`src/rtl/ext_b_arbiter_ipa.sv`:
```
// Round-robin merge of N AXI B channels into one registered B port.
// Optional error counter: define EXT_B_ARB_ERRCNT_EN.
module ext_b_arbiter_ipa #(
  parameter int N_SLAVES   = 4,
  parameter int ID_WIDTH   = 4,
  parameter int USER_WIDTH = 6
) (
  input  logic                           clk_i,
  input  logic                           rst_ni,
  input  logic [N_SLAVES-1:0]            slave_valid_i,
  input  logic [2*N_SLAVES-1:0]          slave_resp_i,
  input  logic [ID_WIDTH*N_SLAVES-1:0]   slave_id_i,
  input  logic [USER_WIDTH*N_SLAVES-1:0] slave_user_i,
  output logic [N_SLAVES-1:0]            slave_ready_o,
  output logic                           master_valid_o,
  output logic [1:0]                     master_resp_o,
  output logic [ID_WIDTH-1:0]            master_id_o,
  output logic [USER_WIDTH-1:0]          master_user_o,
`ifdef EXT_B_ARB_ERRCNT_EN
  output logic [15:0]                    err_cnt_o,
  input  logic                           err_cnt_clr_i,
`endif
  input  logic                           master_ready_i
);

  localparam int PW = (N_SLAVES > 1) ? $clog2(N_SLAVES) : 1;
  localparam logic [PW-1:0] LAST = PW'(N_SLAVES - 1);

  logic [PW-1:0]         rr_ptr;
  logic [PW-1:0]         winner;
  logic                  found;
  logic                  load;
  logic [PW-1:0]         ptr_next;
  logic [1:0]            win_resp;
  logic [ID_WIDTH-1:0]   win_id;
  logic [USER_WIDTH-1:0] win_user;

  // Scan upward from rr_ptr with wrap; first valid slave wins.
  always_comb begin
    int idx;
    winner = '0;
    found  = 1'b0;
    idx    = 0;
    for (int k = 0; k < N_SLAVES; k++) begin
      idx = int'(rr_ptr) + k;
      if (idx >= N_SLAVES) idx = idx - N_SLAVES;
      if (!found && slave_valid_i[idx]) begin
        found  = 1'b1;
        winner = PW'(idx);
      end
    end
  end

  // Load whenever the output register is empty or draining; never in reset.
  assign load = found && rst_ni &&
                (!master_valid_o || master_ready_i);

  // One-hot ready to the winning slave only.
  always_comb begin
    slave_ready_o = '0;
    for (int i = 0; i < N_SLAVES; i++) begin
      slave_ready_o[i] = load && (winner == PW'(i));
    end
  end

  // Winner payload and the wrapped pointer that follows it.
  always_comb begin
    win_resp = slave_resp_i[2*int'(winner) +: 2];
    win_id   = slave_id_i[ID_WIDTH*int'(winner) +: ID_WIDTH];
    win_user = slave_user_i[USER_WIDTH*int'(winner) +: USER_WIDTH];
    ptr_next = (winner == LAST) ? '0 : winner + 1'b1;
  end

  // Output register: replace on load, clear on drain with no new request.
  always_ff @(posedge clk_i or negedge rst_ni) begin
    if (!rst_ni) begin
      master_valid_o <= 1'b0;
      master_resp_o  <= '0;
      master_id_o    <= '0;
      master_user_o  <= '0;
    end else if (load) begin
      master_valid_o <= 1'b1;
      master_resp_o  <= win_resp;
      master_id_o    <= win_id;
      master_user_o  <= win_user;
    end else if (master_valid_o && master_ready_i) begin
      master_valid_o <= 1'b0;
    end
  end

  // Round-robin pointer moves past the winner only when a grant is taken.
  always_ff @(posedge clk_i or negedge rst_ni) begin
    if (!rst_ni) begin
      rr_ptr <= '0;
    end else if (load) begin
      rr_ptr <= ptr_next;
    end
  end

`ifdef EXT_B_ARB_ERRCNT_EN
  logic err_hs;

  assign err_hs = master_valid_o && master_ready_i && master_resp_o[1];

  // Saturating count of SLVERR/DECERR beats; clear wins over increment.
  always_ff @(posedge clk_i or negedge rst_ni) begin
    if (!rst_ni) begin
      err_cnt_o <= '0;
    end else if (err_cnt_clr_i) begin
      err_cnt_o <= '0;
    end else if (err_hs && (err_cnt_o != 16'hFFFF)) begin
      err_cnt_o <= err_cnt_o + 16'd1;
    end
  end
`endif

endmodule

```
`config.mk`:
```
export PLATFORM = asap7
export DESIGN_NAME = ext_b_arbiter_ipa
export DESIGN_NICKNAME = d
export VERILOG_FILES = /design/src/rtl/ext_b_arbiter_ipa.sv
export SDC_FILE = /design/constraint.sdc
export NUM_CORES = 1
export LEC_CHECK = 0
export ABC_AREA = 0
export BUFFER_PORTS_ARGS = -buffer_cell BUFx2_ASAP7_75t_R
export CORE_ASPECT_RATIO = 1.25
export CORE_MARGIN = 2
export CORE_UTILIZATION = 45
export CORNER = WC
export DETAILED_ROUTE_END_ITERATION = 16
export PLACE_DENSITY = 0.81
export SETUP_SLACK_MARGIN = 30.0
export SYNTH_ARGS = -nofsm -noshare
export SYNTH_HDL_FRONTEND = slang
export SYNTH_SLANG_ARGS = --single-unit
```
`constraint.sdc`:
```
# times in ps, capacitances in fF
create_clock -name clk_i -period 1210 [get_ports clk_i]
set_input_delay 121 -clock clk_i [delete_from_list [all_inputs] [get_ports clk_i]]
set_output_delay 121 -clock clk_i [all_outputs]
set_load 2 [all_outputs]
```
==> flow_summary.ini, run 1 <==
[route]
wl_per_cell_um = 2.12
wl_m3_um = 346
num_vias = 2397
ant_nets = 0
firstDrtPassIters = 4
drcViolationCount = 0
wl_um = 713
wl_m2_um = 245
wl_m4_um = 63
drt-initial-drc-count = 93
via_per_inst = 7.13

[clocking]
h-tree-depth = 1
cts_tree = done
cts_root_buffer = BUFx2
cts_buffer_depth = 2
clock_sinks = 15
postCtsSetupRepairBufs = 0
numCtsBuffers = 3
clk_pin_slew_worst_paths_ps = 45
cts_hold_buf = 0
clk_latency_ps = 65
ctsResizeCount = 0

[critical_path]
crit_fanout = 17
cp.buffers_inverters = 2
path_cells = INVx2 > AND3x1 > AOI211x1 > NOR3x1 > BUFx2
slowest_stage = DFFASRHQNx1
r2r_setup_slack_ps = 602
timing.rr.end = master_id_o[1]
r2r-start = rr_ptr[1]
criticalPathCategory = reg -> out
startpoint_type = flip-flop
crit_family = flip-flops
arrival_ps = 662
end_kind = output port
critical_path_required_ps = 1089
critical_path.max_stage_delay_ps = 194
reg2regPathDepth = 5

[floorplanning]
dieArea_sq_um = 139
pin_count = 72
die_width_um = 11.0
placeableCoreArea_sq_um = 57.9
initial_utilization_pct = 47.2
die_height_um = 12.7
num_rows = 31

[cells_and_area]
drive_gt1_share_pct = 58.4
diodes = 0
final_cell_mix = 75 x BUFx2, 24 x OR4x1, 24 x OA211x2, 24 x OA31x2, 20 x INVx1
register_area_sq_um = 5.69
n_fill_cell = 327
utilization_pct = 58.1
multi_input_comb_area_sq_um = 18.8
synthToLayoutAreaGrowth_pct = 23.0
fin_nets = 330
layout_commonest_cell = BUFx2

[timing]
fin_setup_tns_ps = 0
hold_viol = 0
slew_headroom_pct = 15.7
fin_crit_sh_pct = 64.7
max_freq_mhz = 1280
finalClockSkew_ps = 5.78
rsz0062_at_grt = no
finalSetupViolations = 0
fin_hold_ws_ps = 60.3
drv_slew = 0
worst_pin_slew_ps = 270
finalCriticalPeriod_ps = 783
setup_ws_ps = 427

[global_routing]
track_usage_pct = 6.10
grt_pass1_wl_um = 1150
grt_pass1_vias = 2330
grt_start_max_net_pins = 30
overflow = 0

[place]
dpl.hpwl_um = 586
port-buffer-count = 71
gp_congestion = 0.543
dp_slack_ps = 456

[synth]
syn_avg_cell_area_sq_um = 0.132
synth_area_sq_um = 27.3
syn_inst = 207
synth_warnings = 1
synth_seq_cells = 15
ys_seq_area_share_pct = 20.8
synth_cell_types = 31

[run]
max-cap-violations = 0

[power_and_ir_drop]
swShare_pct = 40.1
power_density_nw_per_um2 = 2620
internal_power_mw = 0.0524
vdd_drop_max_v = 0.000603
power_frac_comb_pct = 63.3
power_frac_seq_pct = 26.9
p_switching_mw = 0.0353
clkPwrFrac_pct = 9.8
leakage_nw = 314

[min_path]
hold_path.class = in -> async

[run_status]
outcome = finished clean
==> worst register-to-register path, stage by stage, from the launching register on <==
cell,delay (ps)
DFFASRHQNx1,194
INVx2,59
AND3x1,74
AOI211x1,145
OR4x1,68
AND3x2,40
==> metal layers <==
layer	part of all wire (%)	vias to the layer above	track usage [%]
M2	34	1260	11.8
M6	0	0	0
M7	0	-	0
M5	8.0	0	3.20
M3	49	160	12.8
M1	-	929	-
M4	8.8	48	1.70
==> logic make-up after synthesis <==
| kind of cell | share of synthesized area [%] |
|---|---|
| AO/OA/AOI/OAI | 47.7 |
| AND/OR/NAND/NOR | 20.7 |
| buffers and inverters | 10.0 |
| flip-flops | 20.8 |
| XOR/XNOR | 0.587 |
| other | 0.160 |
==> sequential cells by signal, indices dropped and copies added (netlist names) <==
register	cells
master_valid_o	1
rr_ptr	2
master_user_o	6
master_id_o	4
master_resp_o	2
==> how the worst max path moves through the flow <==
stage | end | startpoint | cells past startpoint | slack, ps
2_1_floorplan | slave_ready_o[1] | slave_valid_i[3] | 6 | 719
3_3_place_gp | slave_ready_o[0] | slave_valid_i[3] | 6 | 463
3_5_place_dp | slave_ready_o[0] | slave_valid_i[3] | 6 | 456
4_1_cts | slave_ready_o[0] | rr_ptr[1] | 5 | 431
5_1_grt | slave_ready_o[0] | rr_ptr[1] | 5 | 394
6_report | slave_ready_o[0] | rr_ptr[1] | 5 | 427
==> cell usage after synthesis (all sizes together) <==
master,instances,area share [%]
OR3,1,0.32
AO21,16,5.2
NAND2,1,0.53
OA31,24,19
TIEHI,1,0.16
OA211,24,10
NOR2,1,0.32
AO211,2,1.7
AND3,13,4.6
AOI21,1,0.43
AOI22,1,0.53
OA21,5,1.9
XNOR2,1,0.59
BUF,23,6.6
OR4,25,9.4
INV,21,3.4
AND2,14,4.5
NOR3,1,0.59
AND4,1,0.37
DFFASRHQN,15,21
AO22,1,0.48
AO221,13,7.0
AOI211,1,0.64
OAI21,1,0.43
==> metrics by stage <==
step	instance area [sq um]	cells	power [mW]
2_1_floorplan	27.9	221	0.0703
3_3_place_gp	33.2	332	0.0793
3_5_place_dp	33.2	332	0.0800
4_1_cts	33.6	336	0.0882
5_1_grt	33.6	336	0.0918
6_report	33.6	336	0.0880
==> power by group through the flow <==
stage / combinational (mW) / clock (mW) / sequential [mW]
3_5_place_dp: 0.0559 / 0 / 0.0240
2_1_floorplan: 0.0493 / 0 / 0.0211
4_1_cts: 0.0560 / 0.00857 / 0.0237
5_1_grt: 0.0587 / 0.00902 / 0.0241
6_report: 0.0557 / 0.00859 / 0.0237
3_3_place_gp: 0.0554 / 0 / 0.0240
==> final cells by class <==
cell class | instances | share of cell area, %
Multi-Input combinational cell | 147 | 56.1
Tie cell | 15 | 1.95
Sequential cell | 15 | 16.9
Tap cell | 62 | 5.38
Clock buffer | 4 | 1.26
Inverter | 21 | 2.78
Timing Repair Buffer | 72 | 15.6
(Power assumes the default switching activity.)
==> run 2, diff against run 1 <==
- clock period: 1210 -> 770 ps (I/O delays scaled with it)
==> flow_summary.ini, run 2 (synthesis gave the netlist of run 1 again) <==
[floorplanning]
dieArea_sq_um = 139
initial_utilization_pct = 47.2
placeableCoreArea_sq_um = 57.9
pin_count = 72
die_width_um = 11.0
die_height_um = 12.7
num_rows = 31

[timing]
fin_crit_sh_pct = 83.9
finalSetupViolations = 0
max_freq_mhz = 1550
slew_headroom_pct = 45.0
finalClockSkew_ps = 5.79
rsz0062_at_grt = no
fin_setup_tns_ps = 0
drv_slew = 0
worst_pin_slew_ps = 176
setup_ws_ps = 124
finalCriticalPeriod_ps = 646
hold_viol = 0

[run_status]
outcome = finished clean

[cells_and_area]
layout_commonest_cell = BUFx2
largest_reg_flops = 6
fin_nets = 333
fin_area_sq_um = 33.7
diodes = 0
layout.cells.non_filler = 339
drive_gt1_share_pct = 58.8
synthToLayoutAreaGrowth_pct = 23.3
largestRegisters = master_user_o x6, master_id_o x4
utilization_pct = 58.2
final_cell_mix = 79 x BUFx2, 24 x OR4x1, 24 x OA211x2, 24 x OA31x2, 20 x INVx1
regMostFlops = master_user_o
n_fill_cell = 350

[clocking]
clk_pin_slew_worst_paths_ps = 41
postCtsSetupRepairBufs = 0
cts_root_buffer = BUFx2
h-tree-depth = 1
cts_tree = done
numCtsBuffers = 3
cts_buffer_depth = 2
ctsResizeCount = 0
clk_latency_ps = 63
cts_hold_buf = 0
clock_sinks = 15

[min_path]
hold_path.class = in -> async

[route]
via_per_inst = 7.15
ant_nets = 0
wl_um = 711
drcViolationCount = 0
drt-initial-drc-count = 89
wl_per_cell_um = 2.10
firstDrtPassIters = 4
num_vias = 2423

[critical_path]
r2r-start = rr_ptr[0]
reg2regPathDepth = 6
criticalPathCategory = reg -> out
critical_path.max_stage_delay_ps = 164
arrival_ps = 569
crit_fanout = 16
timing.rr.end = rr_ptr[1]
end_kind = output port
slowest_stage = DFFASRHQNx1
r2r_setup_slack_ps = 167
path_cells = INVx1 > OA21x2 > AOI22x1 > AND4x1 > BUFx2
critical_path_required_ps = 693
startpoint_type = flip-flop

[power_and_ir_drop]
leakage_nw = 314
power_density_nw_per_um2 = 4010
vdd_drop_max_v = 0.00105

[place]
dp.cells = 335
dpl.hpwl_um = 587
gp_congestion = 0.535
port-buffer-count = 71
placed_area_sq_um = 33.4
dp_slack_ps = 162

[global_routing]
grt_start_max_net_pins = 18
track_usage_pct = 5.96
overflow = 0
grt_pass1_wl_um = 1120
grt_pass1_vias = 2301

[run]
max-cap-violations = 0
-- run 2: cell types whose count changed in the layout (fill, tap and decap cells not counted) --
cell,change
BUFx10,-1
BUFx2,+4
-- run 2: how the worst max path moves through the flow --
stage / from / end / slack (ps) / cells past startpoint
6_report: rr_ptr[0] / slave_ready_o[3] / 124 / 5
5_1_grt: rr_ptr[0] / slave_ready_o[3] / 99 / 5
4_1_cts: rr_ptr[0] / slave_ready_o[3] / 128 / 5
3_5_place_dp: slave_valid_i[3] / master_id_o[3] / 162 / 7
3_3_place_gp: slave_valid_i[3] / master_id_o[3] / 169 / 7
2_1_floorplan: rr_ptr[1] / slave_ready_o[3] / 324 / 6
-- run 2: area by class of cell --
type / instances / area [sq um] / area share, %
Clock buffer: 4 / 0.292 / 0.866
Tie cell: 15 / 0.656 / 1.95
Sequential cell: 15 / 5.69 / 16.9
Timing Repair Buffer: 75 / 5.47 / 16.2
Multi-Input combinational cell: 147 / 18.8 / 55.9
Tap cell: 62 / 1.81 / 5.37
Inverter: 21 / 0.933 / 2.77
-- run 2: worst max-delay path, delay by kind of cell (launching register included) --
kind	cells	cell delay [ps]
simple gates	1	68
flops	1	164
buf+inv	2	138
compound gates	2	132
-- run 2: per-layer routing --
metal,vias up,global-route usage [%],wire length (um),share of wire (%)
M1,935,-,-,-
M2,1257,11.3,233,33
M3,182,12.4,348,49
M4,47,1.99,74,10
M5,2,3.20,55,7.7
M6,0,0,0,0
M7,-,0,0,0
-- run 2: report_power, final --
part / switching [mW] / internal (mW)
logic: 0.0443 / 0.0456
registers: 0.00520 / 0.0300
clock network: 0.00550 / 0.00410
total: 0.0551 / 0.0797
-- run 2: metrics by stage --
stage / power, mW / hold slack (ps)
finish: 0.135 / 16.8
global placement: 0.125 / 97.7
global route: 0.141 / 17.4
CTS: 0.135 / 18.1
detailed placement: 0.126 / 98.1
floorplan: 0.110 / 48.8
==> run 3, diff against run 2 <==
- PLACE_DENSITY: 0.81 -> 0.84
- clock period: 770 -> 557 ps (I/O delays scaled with it)
==> flow_summary.ini, run 3 (synthesis gave the netlist of run 1 again) <==
[run_status]
outcome = finished clean

[cells_and_area]
synthToLayoutAreaGrowth_pct = 27.7
n_fill_cell = 315
largestRegisters = master_user_o x6, master_id_o x4
drive_gt1_share_pct = 61.0
regMostFlops = master_user_o
largest_reg_flops = 6
fin_area_sq_um = 34.9
fin_nets = 348
final_cell_mix = 91 x BUFx2, 24 x OR4x1, 24 x OA211x2, 24 x OA31x2, 20 x INVx1
layout.cells.non_filler = 354
utilization_pct = 60.3
diodes = 0
layout_commonest_cell = BUFx2

[timing]
worst_pin_slew_ps = 176
slew_headroom_pct = 45.1
max_freq_mhz = 1970
fin_crit_sh_pct = 91.1
finalClockSkew_ps = 5.79
setup_ws_ps = 49.8
hold_viol = 0
finalCriticalPeriod_ps = 507
fin_setup_tns_ps = 0
rsz0062_at_grt = no
fin_hold_ws_ps = 22.4
finalSetupViolations = 0
drv_slew = 0

[clocking]
numCtsBuffers = 3
cts_hold_buf = 0
h-tree-depth = 1
clk_pin_slew_worst_paths_ps = 44
cts_tree = done
clk_latency_ps = 64
cts_root_buffer = BUFx2
clock_sinks = 15
cts_buffer_depth = 2

[critical_path]
path_cells = BUFx2 > BUFx2 > AOI22x1 > AND4x1 > BUFx2
r2r_setup_slack_ps = 84
crit_end = slave_ready_o[3]
r2r-start = rr_ptr[1]
cp.buffers_inverters = 3
cp_common_cell = BUFx2
critical_path.startpoint = rr_ptr[1]
reg2regPathDepth = 6
timing.rr.end = master_id_o[1]
arrival_ps = 451
startpoint_type = flip-flop
criticalPathCategory = reg -> out
slowest_stage = DFFASRHQNx1
crit_family = flip-flops
crit_fanout = 14
critical_path_required_ps = 501
critical_path.max_stage_delay_ps = 116
path_depth = 5
end_kind = output port

[floorplanning]
initial_utilization_pct = 47.2
die_width_um = 11.0
placeableCoreArea_sq_um = 57.9
dieArea_sq_um = 139
pin_count = 72
die_height_um = 12.7
num_rows = 31

[place]
dpl.hpwl_um = 622
gp_congestion = 0.526
placed_area_sq_um = 33.9
dp_slack_ps = 66.8
dp.cells = 342
port-buffer-count = 71

[route]
drcViolationCount = 0
drt-initial-drc-count = 106
firstDrtPassIters = 4
ant_nets = 0
wl_per_cell_um = 2.12
via_per_inst = 6.97
wl_um = 752
num_vias = 2468

[global_routing]
grt_pass1_wl_um = 1170
track_usage_pct = 6.34
grt_start_max_net_pins = 29
overflow = 0
grt_pass1_vias = 2319

[run]
max-cap-violations = 0

[min_path]
hold_path.class = in -> async

[power_and_ir_drop]
power_mw = 0.196
power_density_nw_per_um2 = 5610
leakage_nw = 332
vdd_drop_max_v = 0.00119
## run 3: how the worst min path moves through the flow
stage               cells after the start  slack, ps           start              to
global placement                        3        101  master_ready_i  master_valid_o
global route                            3         23  master_ready_i  master_valid_o
finish                                  2         22          rst_ni  master_id_o[3]
CTS                                     3         24  master_ready_i  master_valid_o
detailed placement                      3        100  master_ready_i  master_valid_o
floorplan                               0         27          rst_ni  master_id_o[0]
## run 3: worst register-to-register path: cells and delay by family (launching register included)
family | cells | stage delay (ps)
and+or+nand+nor | 2 | 80
AOI/OAI and AO/OA | 1 | 83
DFF | 1 | 116
buffers and inverters | 3 | 168
## run 3: where the power goes
group | internal (mW) | switching [mW]
Sequential | 0.0414 | 0.00384
Clock | 0.00568 | 0.00817
Combinational | 0.0697 | 0.0666
Total | 0.117 | 0.0786
## run 3: repair_timing
action                     CTS  global route
resized for setup            0             1
setup endpoints to repair    4             2
setup buffers                4             4
pin swaps                    1             0
## run 3: layout make-up
class,count,area (sq um),share of cell area [%]
Timing Repair Buffer,90,6.66,19.1
Clock buffer,4,0.292,0.836
Tie cell,15,0.656,1.88
Multi-Input combinational cell,147,18.8,54.0
Tap cell,62,1.81,5.18
Inverter,21,0.933,2.68
Sequential cell,15,5.69,16.3
## run 3: routing by layer
layer  vias up  part of all wire (%)  global-route usage (%)  routed length, um
M3         191                    48                    13.2                364
M4          50                   9.7                    1.96                 73
M7           -                     0                       0                  0
M6           0                     0                       0                  0
M2        1260                    33                    11.9                245
M1         965                     -                       -                  -
M5           2                   9.2                    3.76                 69
